`config.mk`:
```
export PLATFORM = ihp-sg13g2
export DESIGN_NAME = serial_frame_sender
export DESIGN_NICKNAME = d
export VERILOG_FILES = /design/src/rtl/serial_frame_sender.sv
export SDC_FILE = /design/constraint.sdc
export NUM_CORES = 1
export LEC_CHECK = 0
export BUFFER_PORTS_ARGS = -buffer_cell sg13g2_buf_1
export CAP_MARGIN = 20
export CORE_MARGIN = 20
export CORE_UTILIZATION = 30
export CTS_CLUSTER_DIAMETER = 150
export DETAILED_ROUTE_END_ITERATION = 10
export PLACE_DENSITY = 0.47
export SKIP_CTS_REPAIR_TIMING = 1
export SYNTH_ARGS = -nofsm -noshare
export SYNTH_HDL_FRONTEND = slang
export SYNTH_SLANG_ARGS = --single-unit
```
`constraint.sdc`:
```
create_clock -name clk -period 1.4 [get_ports clk]
set_input_delay 0.21 -clock clk [delete_from_list [all_inputs] [get_ports clk]]
set_output_delay 0.21 -clock clk [all_outputs]
set_load 0.01 [all_outputs]
```
`src/rtl/serial_frame_sender.sv`:
```
// Serial frame transmitter: start pattern, payload MSB first, optional even parity bit.
// Optional parity bit enabled by defining SERIAL_FRAME_PARITY_EN.
module serial_frame_sender #(
    parameter int unsigned          DATA_W     = 8,
    parameter int unsigned          START_W    = 4,
    parameter logic [START_W-1:0]   START_PAT  = 4'b1101,
    parameter logic                 IDLE_LEVEL = 1'b1
) (
    input  logic              clk,
    input  logic              rst,
    input  logic              start,
    input  logic [DATA_W-1:0] data_in,
    output logic              ready,
    output logic              serial_out,
    output logic              sending,
    output logic              done
);

    localparam int unsigned MAX_W = (START_W > DATA_W) ? START_W : DATA_W;
    localparam int unsigned CNT_W = $clog2(MAX_W + 1);

    typedef enum logic [2:0] {
        S_IDLE     = 3'd0,
        S_PREAMBLE = 3'd1,
        S_PAYLOAD  = 3'd2,
        S_DONE     = 3'd4
`ifdef SERIAL_FRAME_PARITY_EN
        , S_PARITY = 3'd3
`endif
    } state_t;

    state_t             state_q;
    logic [DATA_W-1:0]  shift_q;
    logic [START_W-1:0] pat_q;
    logic [CNT_W-1:0]   cnt_q;
    logic               ready_q;
    logic               ser_q;
    logic               sending_q;
    logic               done_q;
`ifdef SERIAL_FRAME_PARITY_EN
    logic               par_q;
`endif

    // Outputs are loaded one edge ahead with the value of the bit the next state presents.
    always_ff @(posedge clk) begin
        if (rst) begin
            state_q   <= S_IDLE;
            shift_q   <= '0;
            pat_q     <= '0;
            cnt_q     <= '0;
            ready_q   <= 1'b1;
            ser_q     <= IDLE_LEVEL;
            sending_q <= 1'b0;
            done_q    <= 1'b0;
`ifdef SERIAL_FRAME_PARITY_EN
            par_q     <= 1'b0;
`endif
        end else begin
            done_q <= 1'b0;
            case (state_q)
                S_IDLE: begin
                    ready_q   <= 1'b1;
                    sending_q <= 1'b0;
                    ser_q     <= IDLE_LEVEL;
                    if (start) begin
                        state_q   <= S_PREAMBLE;
                        shift_q   <= data_in;
                        pat_q     <= START_PAT << 1;
                        cnt_q     <= '0;
                        ready_q   <= 1'b0;
                        sending_q <= 1'b1;
                        ser_q     <= START_PAT[START_W-1];
`ifdef SERIAL_FRAME_PARITY_EN
                        par_q     <= ^data_in;
`endif
                    end
                end
                S_PREAMBLE: begin
                    if (cnt_q == CNT_W'(START_W - 1)) begin
                        state_q <= S_PAYLOAD;
                        cnt_q   <= '0;
                        ser_q   <= shift_q[DATA_W-1];
                        shift_q <= shift_q << 1;
                    end else begin
                        cnt_q   <= cnt_q + CNT_W'(1);
                        ser_q   <= pat_q[START_W-1];
                        pat_q   <= pat_q << 1;
                    end
                end
                S_PAYLOAD: begin
                    if (cnt_q == CNT_W'(DATA_W - 1)) begin
                        cnt_q     <= '0;
`ifdef SERIAL_FRAME_PARITY_EN
                        state_q   <= S_PARITY;
                        ser_q     <= par_q;
`else
                        state_q   <= S_DONE;
                        ser_q     <= IDLE_LEVEL;
                        sending_q <= 1'b0;
                        done_q    <= 1'b1;
`endif
                    end else begin
                        cnt_q   <= cnt_q + CNT_W'(1);
                        ser_q   <= shift_q[DATA_W-1];
                        shift_q <= shift_q << 1;
                    end
                end
`ifdef SERIAL_FRAME_PARITY_EN
                S_PARITY: begin
                    state_q   <= S_DONE;
                    ser_q     <= IDLE_LEVEL;
                    sending_q <= 1'b0;
                    done_q    <= 1'b1;
                end
`endif
                S_DONE: begin
                    state_q   <= S_IDLE;
                    ready_q   <= 1'b1;
                    ser_q     <= IDLE_LEVEL;
                    sending_q <= 1'b0;
                end
                default: begin
                    state_q   <= S_IDLE;
                    cnt_q     <= '0;
                    ready_q   <= 1'b1;
                    ser_q     <= IDLE_LEVEL;
                    sending_q <= 1'b0;
                end
            endcase
        end
    end

    assign ready      = ready_q;
    assign serial_out = ser_q;
    assign sending    = sending_q;
    assign done       = done_q;

endmodule

```
; ---- Yosys cells after proc, flatten, opt, wreduce, memory -nomap -nowiden
; Index checks and enable logic that the tools add are counted.
; W data, S select, Z words.
[totals]
out_inout_bits = 4
inputBits = 11
regBits = 23
word_cells = 56
[op_classes]
bitwise_logic = 3
muxes = 24
addsub = 1
n_reduce_logical = 10
eq_ne = 10
[op_table]
columns = operator, count
row1 = $mux W8, 3
row2 = $pmux W8 S3, 1
row3 = $mux W4, 5
row4 = $pmux W4 S4, 1
row5 = $ne A2 B2 Y1 const B, 5
row6 = $mux W3, 3
row7 = $pmux W3 S3, 1
row8 = $pmux W4 S2, 1
row9 = $mux W1, 6
row10 = $reduce_and A3 Y1, 2
row11 = $add A4 B1 Y4 const B, 1
row12 = $eq A4 B2 Y1 const B, 1
row13 = $eq A4 B3 Y1 const B, 1
row14 = $pmux W1 S2, 2
row15 = $reduce_and A2 Y1, 2
row16 = $reduce_and A4 Y1, 1
row17 = $reduce_or A2 Y1, 2
row18 = $eq A3 B1 Y1 const B, 1
row19 = $eq A3 B2 Y1 const B, 1
row20 = $eq A3 B3 Y1 const B, 1
row21 = $logic_not A3 Y1, 1
row22 = $not A1 Y1, 3
row23 = $pmux W1 S3, 1
row24 = $reduce_bool A3 Y1, 1
row25 = $reduce_bool A2 Y1, 1

; ---- Depth between registers and ports, before layout
; Gate-level depths: netlist of run 1.
[logic_depth]
depth_word = 3
depth_mapped = 7

; ---- Least setup slack after synthesis of run 1
; No wires, ideal clock.
[synth_path]
path_kind = reg-to-reg
startpoint = reg state_q[1]
endpoint = reg shift_q[1]
n_path_buf = 1
stages_incl_launch_ff = 7
setup_slack_ns = 0.341
setup_time_ns = 0.122
synth_period_minus_slack_ns = 1.059
arrival_ns = 0.936
cell_sequence = dfrbpq_1 -> nand2b_2 -> a21o_1 -> buf_8 -> mux2_2 -> mux2_1 -> nor2b_1
[synth_between]
elab_chain_len = 3
[synth_lines]
columns = item, line
row1 = from (decl), 32  ; state_t state_q;
row2 = from (signal assigned), 47  ; state_q <= S_IDLE;
row3 = from (signal assigned), 66  ; state_q <= S_PREAMBLE;
row4 = from (signal assigned), 80  ; state_q <= S_PAYLOAD;
row5 = "$eq A3 B2 Y1, or another cell as far along", 60  ; case (state_q)
row6 = $ne A2 B2 Y1 (no line) or $reduce_bool A3 Y1 (tied branches), n/a
row7 = $reduce_and A4 Y1 (no line), n/a
row8 = to (signal assigned), 67  ; shift_q <= data_in;
row9 = to (signal assigned), 83  ; shift_q <= shift_q << 1;
row10 = to (signal assigned), 105  ; shift_q <= shift_q << 1;
row11 = to (decl), 33  ; logic [DATA_W-1:0] shift_q;
; Several ways; a longest one is shown, not always the timed one.
; A chain may end at the register's enable or synchronous reset.

; ---- Worst setup path in the final report of run 1
[layout_path]
startpoint = reg state_q[0]
endpoint = reg shift_q[4]
; The elaborated chain is that of the path after synthesis.

==> results of run 1 <==
[power by group]
part	switching [uW]	internal [uW]
sequential	16.5	889
combinational	69.8	91.1
clock	144	136
[sequential cells by signal, indices dropped and copies added (netlist names)]
name and cells:
ready 1, done 1, pat_q 3, shift_q 8
serial_out 1, sending 1, state_q 3, cnt_q 4
[worst max path at each step]
stage / start / end / slack (ps) / depth (start not counted)
after floorplan: state_q[1] / shift_q[1] / 340 / 6
after global placement: state_q[1] / shift_q[6] / 180 / 7
after detailed placement: state_q[0] / shift_q[3] / 180 / 6
after CTS: state_q[0] / shift_q[4] / 160 / 6
after global routing: state_q[0] / shift_q[4] / 70 / 6
final: state_q[0] / shift_q[4] / 170 / 6
[layout by cell type (no fill, tap or decap)]
cell type  instances
and2_1             3
nand2b_1           2
nor4_1             1
nand3b_1           5
tiehi             22
nand4_1            2
buf_8              1
a21oi_1           11
mux2_2             6
or3_2              1
or4_1              1
dfrbpq_1          22
nor2_1            12
o21ai_1            8
a21o_1             3
nor2b_1           11
nand3_1            5
mux2_1             8
a22oi_1            1
nand2b_2           2
nor3_1             3
or2_1              2
buf_2              1
nand2_1            4
inv_1              7
a221oi_1           1
buf_1             23
buf_4              5
[kinds of logic (layout without fill, tap and decap cells)]
logic type	after synthesis	after routing
other cells	1	22
mux	14	14
flops	22	22
simple gates	54	54
buf+inv	11	37
compound gates	24	24
[cell type report]
class | instances | area, um2
clock buffer | 5 | 72.6
clock inverter | 2 | 10.9
fill | 488 | 4590
inverter | 5 | 27.2
multi-input combinational | 92 | 1010
sequential | 22 | 1080
tie | 22 | 160
timing repair buffer | 25 | 200
[metrics by stage]
step	cell area (um2)	power, uW	std cells	hold WS, ps	util
detailed placement	2470	1080	166	298	0.346
global placement	2470	1080	166	286	0.346
CTS	2550	1360	173	265	0.358
global route	2550	1400	173	276	0.358
finish	2550	1350	173	261	0.358
floorplan	2380	1050	147	273	-
[routing by layer]
| metal | vias to the layer above | wire length [um] | global-route usage |
|---|---|---|---|
| Metal1 | 525 | - | - |
| Metal2 | 396 | 1880 | 0.0862 |
| Metal3 | 11 | 1640 | 0.0555 |
| Metal4 | 0 | 63 | 0 |
| Metal5 | - | 0 | 0 |
==> flow_metrics.env, run 1 <==
export IMPL_synth_main_ff_cell="dfrbpq_1"
export IMPL_worst_path_buf_inv=1
export IMPL_skew_ps=6.29
export IMPL_ys_ff_latch=22
export IMPL_synth_top_cells_by_count="dfrbpq_1 (22), nor2_1 (12), a21oi_1 (11), nor2b_1 (11)"
export IMPL_setup_ws_ps=169
export IMPL_die_h_um=126
export IMPL_crit_arrival_ps=1310
export IMPL_ys_seq_area_frac=0.484
export IMPL_fin_tns_setup_ps=0
export IMPL_num_rows=22
export IMPL_post_synth_top_area_fraction=0.484
export IMPL_synth_xor_area_share=0
export IMPL_finalSetupViolCount=0
export IMPL_timing_slew_headroom=0.909
export IMPL_core_area_um2=7150
export IMPL_drt_pass1_iterations=4
export IMPL_worstPathRequired_ps=1470
export IMPL_grt_total_usage=0.0344
export IMPL_yosys_warnings=1
export IMPL_syn_area_um2=2230
export IMPL_yosys_area_share_simple=0.227
export IMPL_power_density_nw_per_um2=527
export IMPL_cellLeakagePower_uw=0.293
export IMPL_synth_area_top_cells="dfrbpq_1 (48%), mux2_1 (6.5%), mux2_2 (5.4%)"
export IMPL_drv_fanout=0
export IMPL_die_w_um=126
export IMPL_reg2regPathDepth=6
export IMPL_numCtsBuffers=5
export IMPL_tightest_slew_ps=228
export IMPL_final_hold_viol_count=0
export IMPL_clk_pin_slew_ps=50
export IMPL_fin_crit_sh=0.879
export IMPL_viasPerCell=5.39
export IMPL_max_freq_mhz=813
export IMPL_whs_endpoint="sending"
export IMPL_clock_latency_ps=190
export IMPL_area_delta_synth_final_pct=14.8
export IMPL_synth_avg_cell_area_um2=17.7
export IMPL_wire_per_inst_um=20.7
export IMPL_overflow=0
export IMPL_rsz0062_at_grt="false"
export IMPL_first_global_vias=1004
export IMPL_drv_cap=0
export IMPL_drtIter0Drc=22
export IMPL_synth_comb_area_leader="simple AND/OR/NAND/NOR gates"
export IMPL_nWellTaps=0
export IMPL_num_nets_final=184
export IMPL_cts_max_path_buffers=2
export IMPL_synth_most_common_cell="dfrbpq_1"
export IMPL_clkSinkCount=22
export IMPL_start_kind="flop"
export IMPL_gp_congestion=0.475
export IMPL_slowest_stage="dfrbpq_1"
export IMPL_antenna_found_initial=0
export IMPL_wirelength_mm=3.59
export IMPL_start_util=0.312
export IMPL_grt_max_degree=9
export IMPL_cts_max_level=2
export IMPL_drc=0
export IMPL_worstPathCellList="nand2b_2 -> or4_1 -> nand3_1 -> buf_1 -> mux2_1 -> nor2b_1"
export IMPL_vias=932
export IMPL_path_class="reg -> reg"
export IMPL_path_delay_family="simple AND/OR/NAND/NOR gates"
export IMPL_ant_nets=0
export IMPL_period_minus_slack_ps=1230
export IMPL_critPathMaxFanout=8
export IMPL_io_pins=15
export IMPL_syn_inst=126
export IMPL_hold_depth=2
export IMPL_ys_types=28
export IMPL_final_max_slew_viol_count=0
export IMPL_grt_first_pass_wirelength_mm=5.96
export IMPL_critPathCaptureType="flop"
export IMPL_worstReg2RegStart="state_q[0]"
export IMPL_r2r_end="shift_q[4]"
export IMPL_hold_start="rst"
export IMPL_slowest_delay_ps=260
export IMPL_clockRootBuffer="buf_4"
export IMPL_synth_area_leader_cell="dfrbpq_1"
export IMPL_rrSetupSlack_ps=170
export IMPL_synth_compound_area_frac=0.106
export IMPL_dpl_worst_slack_ps=178
export IMPL_status="completed"
export IMPL_cts_tree="done"
export IMPL_ir_worst_vdd_mv=2.75
export IMPL_hpwl_mm=2.83
export IMPL_synthMuxAreaShare=0.119
export IMPL_place_port_buffers=14
export IMPL_min_path_type="in -> reg"
export IMPL_n_antenna_cell=0
export IMPL_die_area_um2=15900
export IMPL_drive_above_1_share=0.0925
Note: power is estimated with default switching activity, not from simulation.
==> run 2, diff against run 1 <==
- BUFFER_PORTS_ARGS: -buffer_cell sg13g2_buf_1 -> -buffer_cell sg13g2_buf_2
- SETUP_SLACK_MARGIN: not set -> 0.02
==> run 2 against run 1 <==
Net effect:
- maximum frequency shrank 2.5%
- die area is the same
- core utilization shrank 0.10 points
- final cell count shrank 1.2%
- largest power group unchanged
- critical path depth is the same
- design area shrank 0.28%
- critical endpoint is now shift_q[5]
- non-clock buffer count shrank 2
- first-iteration DRC count grew 73%
==> flow_metrics.env, run 2 (same netlist as run 1, synthesis figures left out) <==
export IMPL_status="completed"
export IMPL_grt_total_usage=0.0341
export IMPL_rrSetupSlack_ps=140
export IMPL_gp_congestion=0.475
export IMPL_cellLeakagePower_uw=0.292
export IMPL_io_pins=15
export IMPL_grt_first_pass_wirelength_mm=5.81
export IMPL_rsz0062_at_grt="false"
export IMPL_place_port_buffers=14
export IMPL_core_area_um2=7150
export IMPL_die_h_um=126
export IMPL_vias=950
export IMPL_period_minus_slack_ps=1260
export IMPL_clkSinkCount=22
export IMPL_first_global_vias=985
export IMPL_cp_depth=6
export IMPL_worstPathRequired_ps=1470
export IMPL_drt_pass1_iterations=4
export IMPL_reg_largest_list="shift_q (8), cnt_q (4)"
export IMPL_r2r_end="shift_q[5]"
export IMPL_total_power_uw=1340
export IMPL_worst_path_buf_inv=1
export IMPL_fin_crit_sh=0.902
export IMPL_critPathCaptureType="flop"
export IMPL_largest_register="shift_q"
export IMPL_path_delay_family="simple AND/OR/NAND/NOR gates"
export IMPL_hpwl_mm=2.82
export IMPL_die_w_um=126
export IMPL_drive_above_1_share=0.164
export IMPL_worstPathCellList="nand2b_2 -> or4_1 -> nand3_1 -> buf_1 -> mux2_1 -> nor2b_1"
export IMPL_drc=0
export IMPL_overflow=0
export IMPL_clock_latency_ps=190
export IMPL_cts_tree="done"
export IMPL_cts_max_path_buffers=2
export IMPL_cp_endpoint="shift_q[5]"
export IMPL_drv_fanout=0
export IMPL_viasPerCell=5.56
export IMPL_skew_ps=4.64
export IMPL_start_kind="flop"
export IMPL_ir_worst_vdd_mv=3.53
export IMPL_slowest_stage="dfrbpq_1"
export IMPL_hold_ws_ps=200
export IMPL_max_freq_mhz=792
export IMPL_clockRootBuffer="buf_4"
export IMPL_start_util=0.312
export IMPL_wl_metal2_mm=1.89
export IMPL_worstSetupStartpoint="state_q[0]"
export IMPL_final_cell_mix="dfrbpq_1 (22), tiehi (22), buf_2 (14), nor2_1 (12)"
export IMPL_min_path_type="in -> reg"
export IMPL_metal3_length_mm=1.69
export IMPL_antenna_found_initial=0
export IMPL_power_density_nw_per_um2=527
export IMPL_largest_reg_flops=8
export IMPL_critPathMaxFanout=8
export IMPL_dpl_worst_slack_ps=162
export IMPL_fillCellCount=483
export IMPL_final_hold_viol_count=0
export IMPL_num_rows=22
export IMPL_area_delta_synth_final_pct=14.4
export IMPL_final_util=0.357
export IMPL_slowest_delay_ps=270
export IMPL_drtIter0Drc=38
export IMPL_final_max_slew_viol_count=0
export IMPL_ant_nets=0
export IMPL_worstReg2RegStart="state_q[0]"
export IMPL_numCtsBuffers=5
export IMPL_grt_max_degree=9
export IMPL_wire_per_inst_um=21.1
export IMPL_setup_ws_ps=138
export IMPL_wirelength_mm=3.61
export IMPL_metal4RoutedLength_um=31
export IMPL_nWellTaps=0
export IMPL_fin_tns_setup_ps=0
export IMPL_timing_slew_headroom=0.904
export IMPL_clk_pin_slew_ps=40
export IMPL_drv_cap=0
export IMPL_cts_max_level=2
export IMPL_n_antenna_cell=0
export IMPL_finalSetupViolCount=0
export IMPL_tightest_slew_ps=239
export IMPL_reg2regPathDepth=6
export IMPL_path_class="reg -> reg"
export IMPL_crit_arrival_ps=1340
export IMPL_num_nets_final=182
export IMPL_die_area_um2=15900
==> run 2: worst min-delay path by stage <==
| stage | from | end | slack [ps] | depth (start not counted) |
|---|---|---|---|---|
| floorplan | pat_q[2] | pat_q[2] | 270 | 2 |
| global placement | pat_q[2] | pat_q[2] | 290 | 2 |
| detailed placement | pat_q[2] | pat_q[2] | 290 | 2 |
| CTS | rst | pat_q[2] | 200 | 2 |
| global route | rst | pat_q[2] | 200 | 2 |
| finish | rst | pat_q[2] | 200 | 2 |
==> run 2: routing by layer <==
metal   track usage  part of all wire  vias up
Metal4     0.000300            0.0086        0
Metal1            -                 -      524
Metal2       0.0829              0.52      419
Metal3       0.0566              0.47        7
Metal5            0                 0        -
==> run 2: worst reg2reg max path, stage by stage (launching register included) <==
cell,delay (ps)
dfrbpq_1,270
nand2b_2,130
or4_1,200
nand3_1,50
buf_1,210
mux2_1,210
nor2b_1,70
==> run 2: where the power goes <==
part	switching (uW)	total, uW	internal, uW
Combinational	69.3	159	89.7
Clock	140	276	136
Sequential	17.7	907	890
==> run 2: layout make-up <==
cell class              count  area, um2  share of cell area
clock buffers               5       72.6              0.0285
multi-input cells          92       1010               0.395
tie cells                  22        160              0.0627
clock inverters             2       10.9             0.00427
flip-flops and latches     22       1080               0.423
inverters                   5       27.2              0.0107
repair buffers             23        192              0.0755
==> run 2: stage by stage <==
step,cell area (um2),instances
global placement,2460,164
detailed placement,2460,164
finish,2550,171
floorplan,2380,147
CTS,2550,171
global route,2550,171
==> run 3, diff against run 2 <==
- ABC_AREA: not set -> 1
==> run 3 against run 2 <==
Net effect:
- design area rose by 2.3%
- flip-flop and latch count did not move
- final cell count rose by 22%
- via count rose by 4.4%
- count of clock-buffer cells in the layout did not move
- global-route usage rose by 0.090 points
- critical path depth rose by 2
- maximum frequency rose by 12%
- core utilization rose by 0.81 points
- power rose by 11%
- die area rose by 0.28%
- sequential share of layout area fell by 0.94 points
- largest cell class unchanged
==> flow_metrics.env, run 3 <==
export IMPL_clkSinkCount=22
export IMPL_wire_per_inst_um=17.4
export IMPL_syn_area_um2=2240
export IMPL_grt_first_pass_wirelength_mm=6.18
export IMPL_rsz0062_at_grt="false"
export IMPL_clockRootBuffer="buf_4"
export IMPL_period_minus_slack_ps=1130
export IMPL_cts_max_path_buffers=2
export IMPL_finalSetupViolCount=0
export IMPL_dpl_worst_slack_ps=263
export IMPL_synth_top_cells_by_count="nand2_1 (36), nor2_1 (31), dfrbpq_1 (22), inv_1 (19), nor2b_1 (15)"
export IMPL_start_kind="flop"
export IMPL_yosys_warnings=1
export IMPL_clock_latency_ps=190
export IMPL_die_w_um=126
export IMPL_timing_slew_headroom=0.902
export IMPL_first_global_vias=1065
export IMPL_synth_area_leader_cell="dfrbpq_1"
export IMPL_numCtsBuffers=5
export IMPL_slowest_delay_ps=260
export IMPL_viasPerCell=4.77
export IMPL_grt_total_usage=0.0350
export IMPL_start_util=0.313
export IMPL_synth_area_top_cells="dfrbpq_1 (48%), nand2_1 (12%), nor2_1 (10%)"
export IMPL_cpMostUsedCell="nor2_1"
export IMPL_worst_path_buf_inv=2
export IMPL_fillCellCount=492
export IMPL_die_h_um=126
export IMPL_fin_tns_setup_ps=0
export IMPL_syn_inst=165
export IMPL_cts_tree="done"
export IMPL_antenna_found_initial=0
export IMPL_setup_ws_ps=275
export IMPL_final_cell_mix="nand2_1 (36), nor2_1 (31), dfrbpq_1 (22), tiehi (22), inv_1 (21)"
export IMPL_n_antenna_cell=0
export IMPL_reg_largest_list="shift_q (8), cnt_q (4)"
export IMPL_core_area_um2=7150
export IMPL_internal_power_uw=1170
export IMPL_synth_main_ff_cell="dfrbpq_1"
export IMPL_swShare=0.213
export IMPL_ant_nets=0
export IMPL_worstPathCellList="inv_4 -> nor3_2 -> nor2_2 -> buf_1 -> nor2_1 -> nor2_1 -> nand2_1 -> nor2b_1"
export IMPL_drive_above_1_share=0.163
export IMPL_die_area_um2=16000
export IMPL_area_delta_synth_final_pct=16.6
export IMPL_final_util=0.365
export IMPL_p_clk_frac=0.188
export IMPL_skew_ps=2.28
export IMPL_path_delay_family="simple AND/OR/NAND/NOR gates"
export IMPL_tightest_slew_ps=245
export IMPL_final_common_cell="nand2_1"
export IMPL_critPathMaxFanout=8
export IMPL_min_path_type="in -> reg"
export IMPL_crit_arrival_ps=1200
export IMPL_final_hold_viol_count=0
export IMPL_total_power_uw=1490
export IMPL_fin_crit_sh=0.804
export IMPL_post_synth_top_area_fraction=0.482
export IMPL_critPathCaptureType="flop"
export IMPL_wirelength_mm=3.62
export IMPL_synth_most_common_cell="nand2_1"
export IMPL_ys_types=21
export IMPL_drv_cap=0
export IMPL_drv_fanout=0
export IMPL_p_switching_uw=318
export IMPL_overflow=0
export IMPL_path_class="reg -> reg"
export IMPL_power_density_nw_per_um2=572
export IMPL_hpwl_mm=2.91
export IMPL_combPwrFrac=0.171
export IMPL_ys_seq_area_frac=0.482
export IMPL_drt_pass1_iterations=4
export IMPL_num_rows=22
export IMPL_gp_congestion=0.481
export IMPL_drc=0
export IMPL_drtIter0Drc=43
export IMPL_status="completed"
export IMPL_cts_max_level=2
export IMPL_p_seq_frac=0.641
export IMPL_vias=992
export IMPL_synth_avg_cell_area_um2=13.5
export IMPL_largest_register="shift_q"
export IMPL_slowest_stage="dfrbpq_1"
export IMPL_nWellTaps=0
export IMPL_largest_reg_flops=8
export IMPL_io_pins=15
export IMPL_max_freq_mhz=889
export IMPL_place_port_buffers=14
export IMPL_num_nets_final=219
export IMPL_ir_worst_vdd_mv=1.81
export IMPL_worstPathRequired_ps=1470
export IMPL_grt_max_degree=9
export IMPL_clk_pin_slew_ps=50
export IMPL_ys_ff_latch=22
export IMPL_cellLeakagePower_uw=0.287
export IMPL_final_max_slew_viol_count=0
## run 3: stage by stage
step	hold WS (ps)	cell area (um2)	instances
global placement	293	2520	201
CTS	153	2610	208
floorplan	279	2390	186
detailed placement	297	2520	201
finish	160	2610	208
global route	150	2610	208
## run 3: layout make-up
cell class	count	area, um2	share of cell area
Sequential cell	22	1080	0.414
Clock buffer	5	72.6	0.0279
Tie cell	22	160	0.0613
Multi-Input combinational cell	119	1010	0.389
Inverter	21	122	0.0467
Timing Repair Buffer	17	149	0.0571
Clock inverter	2	10.9	0.00418
## run 3: worst reg2reg max path, delay by kind of cell (launching register included)
kind / cells / stage delay (ps)
flip-flops: 1 / 260
AND/OR/NAND/NOR: 6 / 550
buffers and inverters: 2 / 190
## run 3: per-layer routing
metal / track usage / wire (um) / share of wire
Metal2: 0.0817 / 1900 / 0.53
Metal3: 0.0608 / 1680 / 0.46
Metal5: 0 / 0 / 0
Metal4: 0 / 35 / 0.0097
## run 3: cell families (layout without fill, tap and decap cells)
group	after synthesis	after routing	share of synthesized area
and+or+nand+nor	103	103	0.385
buffers and inverters	23	45	0.0609
DFF	22	22	0.482
AOI/OAI and AO/OA	15	15	0.0625
other	1	22	0.00325
xor gates and xnor gates	1	1	0.00649
## run 3: path summary, 6_finish.rpt
| kind | start | endpoint | slack, ps | cells after the start |
|---|---|---|---|---|
| setup / recovery | state_q[1] | shift_q[2] | 270 | 8 |
| hold / removal | rst | cnt_q[1] | 160 | 2 |
| setup reg to reg | state_q[1] | shift_q[2] | 270 | 8 |
| hold reg to reg | ready | ready | 300 | 2 |
## run 3: power groups by stage
| stage | sequential, uW | combinational, uW | clock, uW |
|---|---|---|---|
| finish | 956 | 255 | 280 |
| global route | 959 | 296 | 320 |
| CTS | 957 | 259 | 293 |
| detailed placement | 968 | 258 | 0 |
| global placement | 968 | 259 | 0 |
| floorplan | 965 | 192 | 0 |
